--- config.mk ---
export PLATFORM = ihp-sg13g2
export DESIGN_NAME = mem_port_sequencer
export DESIGN_NICKNAME = d
export VERILOG_FILES = /design/src/rtl/memseq_pkg.sv /design/src/rtl/mem_port_sequencer.sv
export SDC_FILE = /design/constraint.sdc
export NUM_CORES = 1
export LEC_CHECK = 0
export BUFFER_PORTS_ARGS = -buffer_cell sg13g2_buf_2
export CELL_PAD_IN_SITES_DETAIL_PLACEMENT = 0
export CELL_PAD_IN_SITES_GLOBAL_PLACEMENT = 2
export CORE_UTILIZATION = 30
export DETAILED_ROUTE_END_ITERATION = 10
export PLACE_DENSITY = 0.89
export SLEW_MARGIN = 20
export SYNTH_ARGS = -nofsm -noshare
export SYNTH_HDL_FRONTEND = slang
export SYNTH_SLANG_ARGS = --single-unit
--- constraint.sdc ---
create_clock -name clk -period 1.35 [get_ports clk]
set_clock_uncertainty 0.15 [all_clocks]
set_input_delay 0.0675 -clock clk [delete_from_list [all_inputs] [get_ports clk]]
set_output_delay 0.0675 -clock clk [all_outputs]
set_load 0.005 [all_outputs]
--- src/rtl/memseq_pkg.sv ---
// Shared types and phase constants for the memory port sequencer.
package memseq_pkg;

    typedef enum logic [2:0] {
        IDLE,
        RD_A,
        RD_B,
        WR,
        RSP
    } state_t;

    localparam logic [1:0] PH_READ  = 2'b00;
    localparam logic [1:0] PH_WRITE = 2'b10;

endpackage

--- src/rtl/mem_port_sequencer.sv ---
// Sequences one request (two reads, optional write) onto a phased 1w1r memory
// port and returns both read results through a valid/ready response.
module mem_port_sequencer
    import memseq_pkg::*;
#(
    parameter int ELEMENTS_W = 7,
    parameter int WIDTH      = 32,
    parameter int ZERO_REG   = 1
) (
    input  logic                  clk,
    input  logic                  rst_n,
    input  logic [1:0]            counter,
    input  logic                  req_valid,
    output logic                  req_ready,
    input  logic [ELEMENTS_W-1:0] req_raddr_a,
    input  logic [ELEMENTS_W-1:0] req_raddr_b,
    input  logic                  req_we,
    input  logic [ELEMENTS_W-1:0] req_waddr,
    input  logic [WIDTH-1:0]      req_wdata,
    output logic                  rsp_valid,
    input  logic                  rsp_ready,
    output logic [WIDTH-1:0]      rsp_rdata_a,
    output logic [WIDTH-1:0]      rsp_rdata_b,
    output logic [ELEMENTS_W-1:0] mem_raddr,
    input  logic [WIDTH-1:0]      mem_rdata,
    output logic [ELEMENTS_W-1:0] mem_waddr,
    output logic                  mem_write,
    output logic [WIDTH-1:0]      mem_wdata
);

    state_t                  state;
    state_t                  state_next;
    logic                    issued;
    logic                    issued_next;
    logic                    cap_a;
    logic                    cap_b;
    logic                    accept;
    logic                    write_live;

    logic [ELEMENTS_W-1:0]   addr_a;
    logic [ELEMENTS_W-1:0]   addr_b;
    logic                    we;
    logic [ELEMENTS_W-1:0]   waddr;
    logic [WIDTH-1:0]        wdata;

    // Address 0 behaves as a hard-wired zero register when enabled.
    function automatic logic suppressed(input logic [ELEMENTS_W-1:0] addr);
        return (ZERO_REG != 0) && (addr == '0);
    endfunction

    assign accept     = req_valid && req_ready;
    assign write_live = we && !suppressed(waddr);

    always_ff @(posedge clk) begin
        if (!rst_n) begin
            state  <= IDLE;
            issued <= 1'b0;
        end else begin
            state  <= state_next;
            issued <= issued_next;
        end
    end

    // A read is issued on the first counter==PH_READ edge; the memory's
    // registered output is then captured on the following edge.
    always_comb begin
        state_next  = state;
        issued_next = issued;
        cap_a       = 1'b0;
        cap_b       = 1'b0;
        case (state)
            IDLE: begin
                issued_next = 1'b0;
                if (accept) begin
                    if (suppressed(req_raddr_a) && suppressed(req_raddr_b)) begin
                        state_next = WR;
                    end else if (suppressed(req_raddr_a)) begin
                        state_next = RD_B;
                    end else begin
                        state_next = RD_A;
                    end
                end
            end
            RD_A: begin
                if (!issued) begin
                    if (counter == PH_READ) begin
                        issued_next = 1'b1;
                    end
                end else begin
                    cap_a       = 1'b1;
                    issued_next = 1'b0;
                    if (addr_b == addr_a) begin
                        cap_b      = 1'b1;
                        state_next = WR;
                    end else if (suppressed(addr_b)) begin
                        state_next = WR;
                    end else begin
                        state_next = RD_B;
                    end
                end
            end
            RD_B: begin
                if (!issued) begin
                    if (counter == PH_READ) begin
                        issued_next = 1'b1;
                    end
                end else begin
                    cap_b       = 1'b1;
                    issued_next = 1'b0;
                    state_next  = WR;
                end
            end
            WR: begin
                if (!write_live || (counter == PH_WRITE)) begin
                    state_next = RSP;
                end
            end
            RSP: begin
                if (rsp_ready) begin
                    state_next = IDLE;
                end
            end
            default: state_next = IDLE;
        endcase
    end

    // Results start at zero on accept so suppressed reads need no extra work.
    always_ff @(posedge clk) begin
        if (!rst_n) begin
            addr_a      <= '0;
            addr_b      <= '0;
            we          <= 1'b0;
            waddr       <= '0;
            wdata       <= '0;
            rsp_rdata_a <= '0;
            rsp_rdata_b <= '0;
        end else begin
            if (accept) begin
                addr_a      <= req_raddr_a;
                addr_b      <= req_raddr_b;
                we          <= req_we;
                waddr       <= req_waddr;
                wdata       <= req_wdata;
                rsp_rdata_a <= '0;
                rsp_rdata_b <= '0;
            end
            if (cap_a) begin
                rsp_rdata_a <= mem_rdata;
            end
            if (cap_b) begin
                rsp_rdata_b <= mem_rdata;
            end
        end
    end

    // Gating with rst_n keeps an in-flight write from landing on the reset edge.
    assign req_ready = rst_n && (state == IDLE);
    assign rsp_valid = (state == RSP);
    assign mem_write = rst_n && (state == WR) && write_live;
    assign mem_raddr = (state == IDLE) ? '0 : ((state == RD_B) ? addr_b : addr_a);
    assign mem_waddr = (state == IDLE) ? '0 : waddr;
    assign mem_wdata = (state == IDLE) ? '0 : wdata;

endmodule

==> results of run 1 <==
sequential cells by signal, indices dropped and copies added, names as in the netlist:
| signal | flops |
|---|---|
| waddr | 7 |
| wdata | 32 |
| we | 1 |
| addr_a | 7 |
| state | 3 |
| rsp_rdata_a | 32 |
| rsp_rdata_b | 32 |
| addr_b | 7 |
| issued | 1 |
synth_stat cells:
cell	instances	area (um2)
nor2b_2	1	12.7
dfrbpq_1	122	5980
nor3_2	1	16.3
tiehi	1	7.26
xnor2_1	5	72.6
nand4_1	97	1060
nand2_1	18	131
nor4_2	2	43.5
buf_16	1	45.4
o21ai_1	56	508
buf_8	6	142
nor2b_1	42	381
buf_1	40	290
a22oi_1	33	358
a221oi_1	3	43.5
a21oi_1	13	118
nor4_1	5	54.4
nand2b_1	2	18.1
a21oi_2	1	14.5
and2_1	4	36.3
nor3_1	3	27.2
or2_1	33	299
nor2_1	36	261
buf_4	6	87.1
nand3_1	122	1110
nor2_2	3	32.7
nand3b_1	1	12.7
and3_1	2	25.4
xor2_1	3	43.5
buf_2	24	218
inv_1	57	310
timing repair:
action | 4_1_cts | 5_1_grt
pin swaps | 16 | 71
setup buffers | 20 | 8
hold endpoints to repair | 122 | 0
hold buffers | 93 | 0
setup endpoints to repair | 125 | 158
gates resized for setup | 73 | 114
cell type report:
cell class / count / area, um2
clock buffer: 49 / 1500
clock inverter: 6 / 32.7
fill: 2127 / 18200
inverter: 57 / 316
multi-input combinational: 486 / 4840
sequential: 122 / 5990
tie: 122 / 885
timing repair buffer: 476 / 6260
through the flow:
stage,TNS (ns),instance area [um2],utilization [%]
finish,-0.876,19800,52.1
CTS,-1.82,18800,49.5
floorplan,0,12600,-
detailed placement,-0.820,15200,39.8
global route,-9.03,19800,52.1
global placement,-0.437,15200,39.8
worst min-delay path by stage:
stage                   from                           end
6_report               rst_n         state[2]$_SDFFE_PN0P_
3_5_place_dp   req_wdata[31]        wdata[31]$_SDFFE_PN0P_
3_3_place_gp          req_we               we$_SDFFE_PN0P_
5_1_grt                rst_n         state[2]$_SDFFE_PN0P_
4_1_cts                rst_n  rsp_rdata_b[21]$_SDFFE_PN0P_
2_1_floorplan         req_we               we$_SDFFE_PN0P_
per-layer routing:
layer,part of all wire (%),wire length [um]
Metal5,0.030,10
Metal4,1.8,576
Metal3,46,15100
Metal2,52,17200
tightest hold or removal path: cells and delay by family:
kind	cells	cell delay, ns
simple gates	2	0.17
buf+inv	1	0.09
compound gates	2	0.14
kinds of logic (layout without fill, tap and decap cells):
family	Yosys count	after routing
DFF	122	122
AOI/OAI and AO/OA	106	106
other	1	122
xor gates and xnor gates	8	8
and+or+nand+nor	372	372
buffers and inverters	134	588
power groups by stage:
stage | registers [mW] | logic (mW) | clock network, mW
4_1_cts | 5.65 | 3.52 | 5.05
6_report | 5.65 | 4.34 | 4.98
2_1_floorplan | 5.63 | 1.44 | 0
5_1_grt | 5.68 | 4.63 | 5.27
3_5_place_dp | 5.69 | 2.46 | 0
3_3_place_gp | 5.67 | 2.47 | 0
==> run_results.csv, run 1 <==
group,metric,value,unit
run_status,status,"finished, violations left",
run_status,violations,"max-fanout violations, negative setup slack",
layout,area_delta_synth_final,68.7,%
layout,final_nets,1406,
power_and_ir_drop,power,15.0,mW
floorplan,die_area,0.0542,mm2
power_and_ir_drop,leakagePower,1320,nW
worst_setup_path,start_kind,"flop",
clock_tree,cts_root_buffer,"buf_8",
sta,min_period,1.41,ns
layout,final_cell_mix,"buf_2, nand3_1, tiehi",
route,avgViaCountPerCell,5.34,
yosys,synth-xor-area-share,0.988,%
sta,rsz0062_at_grt,"yes",
route,dr.pass1.iters,4,
worst_setup_path,cp_num_cells,6,
power_and_ir_drop,switching_power,3.41,mW
min_path,hold_class,"in -> reg",
yosys,synth_comb_area_leader,"simple AND/OR/NAND/NOR gates",
clock_tree,cts_buffers,49,
yosys,ys_seq_elements,122,
power_and_ir_drop,p_clk_share,33.3,%
power_and_ir_drop,p_comb_share,29.0,%
sta,setup_slack,-0.0642,ns
worst_setup_path,endpoint,"mem_write",
floorplan,core,0.0380,mm2
route,wl_per_cell,25.0,um
layout,drive_gt1_share,30.5,%
job,max_cap_viol_count,0,
global_routing,grt.total_usage,7.79,%
worst_setup_path,critical_path_class,"reg -> out",
worst_setup_path,r2r_end,"rsp_rdata_b[26]$_SDFFE_PN0P_",
yosys,syn_area_per_cell,15.8,um2
worst_setup_path,end_kind,"output port",
global_routing,globalRoutemetal2Util,18.8,%
worst_setup_path,worst_path_max_delay_cell,"dfrbpq_2",
sta,relSlewSlack,89.3,%
sta,period_share,105,%
sta,holdWs,0.0204,ns
yosys,synth_warnings,1,
yosys,synth_compound_area_share,8.87,%
global_routing,grt_pass1_vias,7240,
global_routing,antenna_found_initial,0,
clock_tree,cts_tree,"built",
yosys,ys_seq_area_share,50.9,%
floorplan,ioPinCount,205,
route,wl,32.9,mm
place,detailedPlace.worstSlack,-0.0697,ns
worst_setup_path,cp_max_fo,5,
floorplan,die_h,233,um
worst_setup_path,crit_start,"state[1]$_SDFFE_PN0P_",
power_and_ir_drop,ir_worst_vdd,0.0134,V
global_routing,grt_pass1_wl,49.1,mm
global_routing,grt_max_degree,17,
place,placed_cells,1145,
yosys,netlist_area,0.0118,mm2
sta,slew_violations,0,
worst_setup_path,crit_chain,"buf_2, nand3b_1, a21oi_2, buf_1, nor2b_2, buf_2",
route,drt.antenna.violating_nets,0,
clock_tree,clkTransAtPathRegs,0.03,ns
global_routing,gr-total-overflow,0,
floorplan,initial_core_util,30.9,%
route,drcViolationCount,0,
clock_tree,cts_buffer_depth,3,
layout,final_common_cell,"buf_2",
worst_setup_path,worst-path-buf-inv,3,
worst_setup_path,r2r_start,"state[0]$_SDFFE_PN0P_",
worst_setup_path,worstRegToRegCells,9,
global_routing,use_metal4,0.0160,%
place,gp_congestion,0.575,
floorplan,n_tap_cell,0,
worst_setup_path,crit_family,"buffers and inverters",
route,initialDrtViolationCount,350,
clock_tree,htree_levels,5,
layout,n_antenna_cell,0,
yosys,synth.distinct_cells,31,
power_and_ir_drop,seq_power_share,37.7,%
power_and_ir_drop,switching_share,22.8,%
layout,finalNonFillerCells,1318,
route,vias,7036,
sta,clock.fmax,707,MHz
clock_tree,insertion_delay,0.37,ns
yosys,synth.area.mux_share,0,%
worst_setup_path,cp.arrival,1.20,ns
worst_setup_path,r2r_setup_slack,-0.03,ns
sta,worstMarginPinSlew,0.267,ns
sta,drv_fanout,1,
worst_setup_path,slowest_delay,0.20,ns
min_path,min_path_cells,5,
floorplan,rows,51,
worst_setup_path,crit_top_cell,"buf_2",
power_and_ir_drop,internal-power,11.6,mW
yosys,synth-simple-area-share,29.9,%
place,dp_hpwl,24.4,mm
global_routing,use_metal3,12.9,%
worst_setup_path,required,1.13,ns
floorplan,die_w,233,um
global_routing,grt-busiest-layer,"Metal2",
sta,setup_violations,40,
clock_tree,cts_num_sinks,122,
place,port_buffers,204,
sta,hold_viol,0,
yosys,netlist_instances,743,
power_and_ir_drop,powerDensity,755,mW/mm2
(Power assumes the default switching activity.)
==> run 2, diff against run 1 <==
Settings changed: CAP_MARGIN set to 25, CORE_ASPECT_RATIO set to 0.5, PLACE_DENSITY 0.89 to not set, PLACE_DENSITY_LB_ADDON set to 0.1.
==> run_results.csv, run 2 (same netlist as run 1, synthesis figures left out) <==
group,metric,value,unit
run_status,status,"finished, violations left",
run_status,violations,"max-fanout violations, negative setup slack",
sta,setup_slack,-0.0614,ns
place,detailedPlace.worstSlack,-0.394,ns
power_and_ir_drop,powerDensity,812,mW/mm2
place,gp_congestion,0.515,
layout,final_cell_mix,"buf_2, nand3_1, tiehi",
floorplan,die_area,0.0551,mm2
route,vias,6905,
layout,design_area,0.0208,mm2
global_routing,grt_max_degree,17,
worst_setup_path,end_kind,"flop",
layout,final_nets,1419,
clock_tree,cts_buffers,49,
power_and_ir_drop,ir_worst_vdd,0.0139,V
layout,reg.largest.list,"rsp_rdata_a: 32 flops, rsp_rdata_b: 32 flops, wdata: 32 flops",
worst_setup_path,critical_path_class,"reg -> reg",
route,wl_per_cell,24.3,um
sta,worstMarginPinSlew,0.226,ns
place,port_buffers,204,
floorplan,rows,36,
sta,clock.fmax,709,MHz
layout,drive_gt1_share,29.7,%
route,drt.antenna.violating_nets,0,
job,max_cap_viol_count,0,
clock_tree,htree_levels,5,
sta,setup_violations,50,
sta,drv_fanout,1,
route,drcViolationCount,0,
layout,final_common_cell,"buf_2",
global_routing,gr-total-overflow,0,
clock_tree,cts_tree,"built",
global_routing,grt.total_usage,7.61,%
floorplan,die_h,175,um
sta,min_period,1.41,ns
global_routing,grt_pass1_vias,7270,
power_and_ir_drop,seq_power_share,33.4,%
floorplan,ioPinCount,205,
global_routing,grt_pass1_wl,49.3,mm
power_and_ir_drop,p_comb_share,25.1,%
clock_tree,cts_root_buffer,"buf_16",
global_routing,antenna_found_initial,0,
power_and_ir_drop,switching_power,3.63,mW
worst_setup_path,cp_max_fo,8,
worst_setup_path,cp.arrival,1.41,ns
clock_tree,cts_buffer_depth,3,
sta,period_share,105,%
route,avgViaCountPerCell,5.19,
floorplan,die_w,315,um
clock_tree,insertion_delay,0.29,ns
worst_setup_path,required,1.35,ns
sta,rsz0062_at_grt,"yes",
power_and_ir_drop,internal-power,13.3,mW
layout,n_antenna_cell,0,
sta,fin_tns_setup,-1.18,ns
route,initialDrtViolationCount,270,
layout,post-route-util,54.8,%
sta,relSlewSlack,91.0,%
sta,slew_violations,0,
clock_tree,cts_num_sinks,122,
sta,hold_viol,0,
route,dr.pass1.iters,4,
power_and_ir_drop,switching_share,21.5,%
layout,finalNonFillerCells,1331,
route,wl,32.3,mm
floorplan,initial_core_util,30.9,%
power_and_ir_drop,leakagePower,1260,nW
min_path,hold_class,"in -> reg",
layout,area_delta_synth_final,77.2,%
floorplan,core,0.0380,mm2
power_and_ir_drop,p_clk_share,41.5,%
place,placed_cells,1150,
floorplan,n_tap_cell,0,
place,placedInstanceArea,0.0152,mm2
clock_tree,clkTransAtPathRegs,0.02,ns
place,dp_hpwl,23.9,mm
worst_setup_path,start_kind,"flop",
==> run 2: cell types whose count changed in the layout (fill, tap and decap cells not counted), moves of 5 or more <==
cell / delta
buf_16: +38
nor2b_1: +28
nand2_2: +5
buf_8: -29
nand2_1: -5
nor2b_2: -28
==> run 2: worst max-delay path, stage by stage (launching register included) <==
cell,delay (ns)
dfrbpq_1,0.18
xnor2_1,0.10
nand4_1,0.15
nor4_2,0.22
buf_2,0.15
buf_16,0.09
buf_8,0.07
or2_1,0.07
nand4_1,0.10
==> run 2: routing by layer <==
layer / routed length [um] / part of all wire (%) / vias up / global-route usage, %
Metal5: 0 / 0 / - / 0
Metal4: 322 / 1.0 / 0 / 0
Metal3: 12500 / 39 / 71 / 11.2
Metal2: 19500 / 60 / 3039 / 20.1
Metal1: - / - / 3795 / -
==> run 2: path summary, 6_finish.rpt <==
check	start	to	slack (ns)	cells past startpoint
worst max-delay path	addr_b[1]$_SDFFE_PN0P_	rsp_rdata_b[15]$_SDFFE_PN0P_	-0.06	8
worst min-delay path	rst_n	state[0]$_SDFFE_PN0P_	0.04	4
worst max register to register	addr_b[1]$_SDFFE_PN0P_	rsp_rdata_b[15]$_SDFFE_PN0P_	-0.06	8
worst min register to register	wdata[23]$_SDFFE_PN0P_	wdata[23]$_SDFFE_PN0P_	0.14	2
==> run 2: layout make-up <==
class	instances	area [um2]
clock buffers	49	2220
inverters	57	312
flip-flops and latches	122	5990
fillers	2175	17200
clock inverters	6	32.7
repair buffers	489	6610
multi-input cells	486	4770
tie cells	122	885
==> run 2: power groups by stage <==
| stage | Sequential (mW) | Combinational (mW) | Clock [mW] |
|---|---|---|---|
| 2_1_floorplan | 5.63 | 1.44 | 0 |
| 3_3_place_gp | 5.67 | 2.40 | 0 |
| 3_5_place_dp | 5.68 | 2.42 | 0 |
| 4_1_cts | 5.65 | 3.07 | 7.10 |
| 5_1_grt | 5.68 | 4.57 | 7.29 |
| 6_report | 5.65 | 4.25 | 7.01 |
==> run 2: stage by stage <==
step                      power [mW]  hold WS, ns
after global placement          8.07       0.0929
final                           16.9       0.0359
after global routing            17.5       0.0489
after floorplan                 7.06       0.0131
after CTS                       15.8       0.0136
after detailed placement        8.09       0.0924
==> run 2: what timing repair did <==
action,in CTS,in global routing
pin swaps,21,71
hold buffers,91,1
gates resized for setup,69,132
setup buffers,16,24
hold endpoints to repair,121,1
endpoints found under the setup margin,128,146
==> run 3, diff against run 2 <==
Settings changed: PLACE_DENSITY set to 0.77, PLACE_DENSITY_LB_ADDON 0.1 to not set.
==> run_results.csv, run 3 (same netlist as run 1, synthesis figures left out) <==
group,metric,value,unit
worst_setup_path,cp_max_fo,8,
layout,n_antenna_cell,0,
sta,relSlewSlack,91.9,%
min_path,hold_class,"in -> reg",
route,avgViaCountPerCell,5.33,
layout,reg.largest.list,"rsp_rdata_a: 32 flops, rsp_rdata_b: 32 flops, wdata: 32 flops",
route,vias,6987,
sta,holdWs,0.0254,ns
job,max_cap_viol_count,0,
min_path,min_from,"rst_n",
sta,slew_violations,0,
route,drt.antenna.violating_nets,0,
sta,drv_fanout,1,
worst_setup_path,r2r_start,"addr_b[2]$_SDFFE_PN0P_",
route,initialDrtViolationCount,374,
worst_setup_path,end_kind,"flop",
clock_tree,cts_tree,"built",
layout,area_delta_synth_final,67.9,%
floorplan,rows,36,
floorplan,die_w,315,um
worst_setup_path,cp.arrival,1.38,ns
route,wl,32.1,mm
global_routing,grt_pass1_vias,7259,
worst_setup_path,required,1.35,ns
clock_tree,cts_root_buffer,"buf_16",
route,wl_per_cell,24.5,um
place,port_buffers,204,
global_routing,grt.total_usage,7.60,%
sta,setup_slack,-0.0260,ns
global_routing,gr-total-overflow,0,
power_and_ir_drop,powerDensity,820,mW/mm2
place,dp_hpwl,24.2,mm
global_routing,grt_max_degree,17,
sta,min_period,1.38,ns
floorplan,n_tap_cell,0,
global_routing,grt_pass1_wl,49.4,mm
worst_setup_path,start_kind,"flop",
floorplan,die_h,175,um
floorplan,core,0.0380,mm2
sta,worstMarginPinSlew,0.203,ns
worst_setup_path,worst_path_max_delay_cell,"dfrbpq_2",
floorplan,die_area,0.0551,mm2
power_and_ir_drop,ir_worst_vdd,0.0301,V
layout,final_cell_mix,"buf_2, nand3_1, tiehi",
route,drcViolationCount,0,
clock_tree,cts_buffer_depth,3,
floorplan,initial_core_util,30.9,%
sta,setup_violations,8,
sta,clock.fmax,727,MHz
worst_setup_path,crit_chain,"xnor2_1, nand3_1, nor4_2, buf_2, buf_8, buf_16, buf_16, or2_1, nand4_1",
worst_setup_path,slowest_delay,0.19,ns
layout,final_common_cell,"buf_2",
clock_tree,htree_levels,5,
place,gp_congestion,0.482,
sta,hold_viol,0,
run_status,violations,"max-fanout violations, negative setup slack",
sta,period_share,102,%
sta,rsz0062_at_grt,"yes",
layout,drive_gt1_share,28.8,%
worst_setup_path,crit_family,"simple AND/OR/NAND/NOR gates",
worst_setup_path,crit_top_cell,"buf_16",
global_routing,antenna_found_initial,0,
power_and_ir_drop,power,16.2,mW
worst_setup_path,critical_path_class,"reg -> reg",
worst_setup_path,crit_start,"addr_b[2]$_SDFFE_PN0P_",
run_status,status,"finished, violations left",
clock_tree,cts_buffers,49,
route,dr.pass1.iters,5,
clock_tree,clkTransAtPathRegs,0.02,ns
layout,final_nets,1400,
power_and_ir_drop,leakagePower,1320,nW
clock_tree,cts_num_sinks,122,
clock_tree,insertion_delay,0.28,ns
worst_setup_path,worst-path-buf-inv,4,
floorplan,ioPinCount,205,
-- run 3: changes by cell type in the layout (fill, tap and decap cells not counted), sizes merged --
cell / delta
buf: -18
dlygate4sd3: -1
-- run 3: tightest hold or removal path: cells and delay by family --
kind	cells	cell delay, ns
AOI/OAI and AO/OA	1	0.04
buffers and inverters	2	0.17
and+or+nand+nor	2	0.14
-- run 3: where the power goes --
part	internal, mW	switching, mW
sequential	5.48	0.170
clock	5.26	1.73
combinational	1.93	1.62
-- run 3: final timing paths --
check / to / slack, ns / cells past startpoint
min: we$_SDFFE_PN0P_ / 0.03 / 5
max reg2reg: rsp_rdata_b[0]$_SDFFE_PN0P_ / -0.03 / 9
min reg2reg: wdata[14]$_SDFFE_PN0P_ / 0.13 / 2
max: rsp_rdata_b[0]$_SDFFE_PN0P_ / -0.03 / 9
-- run 3: per-stage QoR --
stage	cell area (um2)	setup TNS, ns	setup WS [ns]	std cells	utilization (%)
6_report	19700	-0.0992	-0.0260	1312	51.9
5_1_grt	19700	-3.21	-0.115	1312	51.9
4_1_cts	19200	-0.180	-0.0273	1305	50.6
3_5_place_dp	15100	-7.02	-0.216	1144	39.8
3_3_place_gp	15100	-3.16	-0.124	1141	39.7
2_1_floorplan	12600	0	0.0971	864	-
-- run 3: layer usage --
metal | GRT usage (%) | wire length [um] | up-vias
Metal1 | - | - | 3738
Metal2 | 21.4 | 20200 | 3104
Metal3 | 10.1 | 11100 | 145
Metal4 | 0.0778 | 796 | 0
Metal5 | 0 | 0 | -
-- run 3: timing repair --
action,CTS,global route
hold endpoints to repair,122,0
hold buffers,90,0
setup endpoints to repair,131,135
pin swaps,36,43
gates resized for setup,55,70
setup buffers,17,12
-- run 3: final cells by class --
cell class | instances | area [um2]
clock buffers | 49 | 2220
inverters | 57 | 310
multi-input cells | 486 | 4830
fillers | 2165 | 18300
tie cells | 122 | 885
flip-flops and latches | 122 | 5990
clock inverters | 6 | 32.7
repair buffers | 470 | 5460
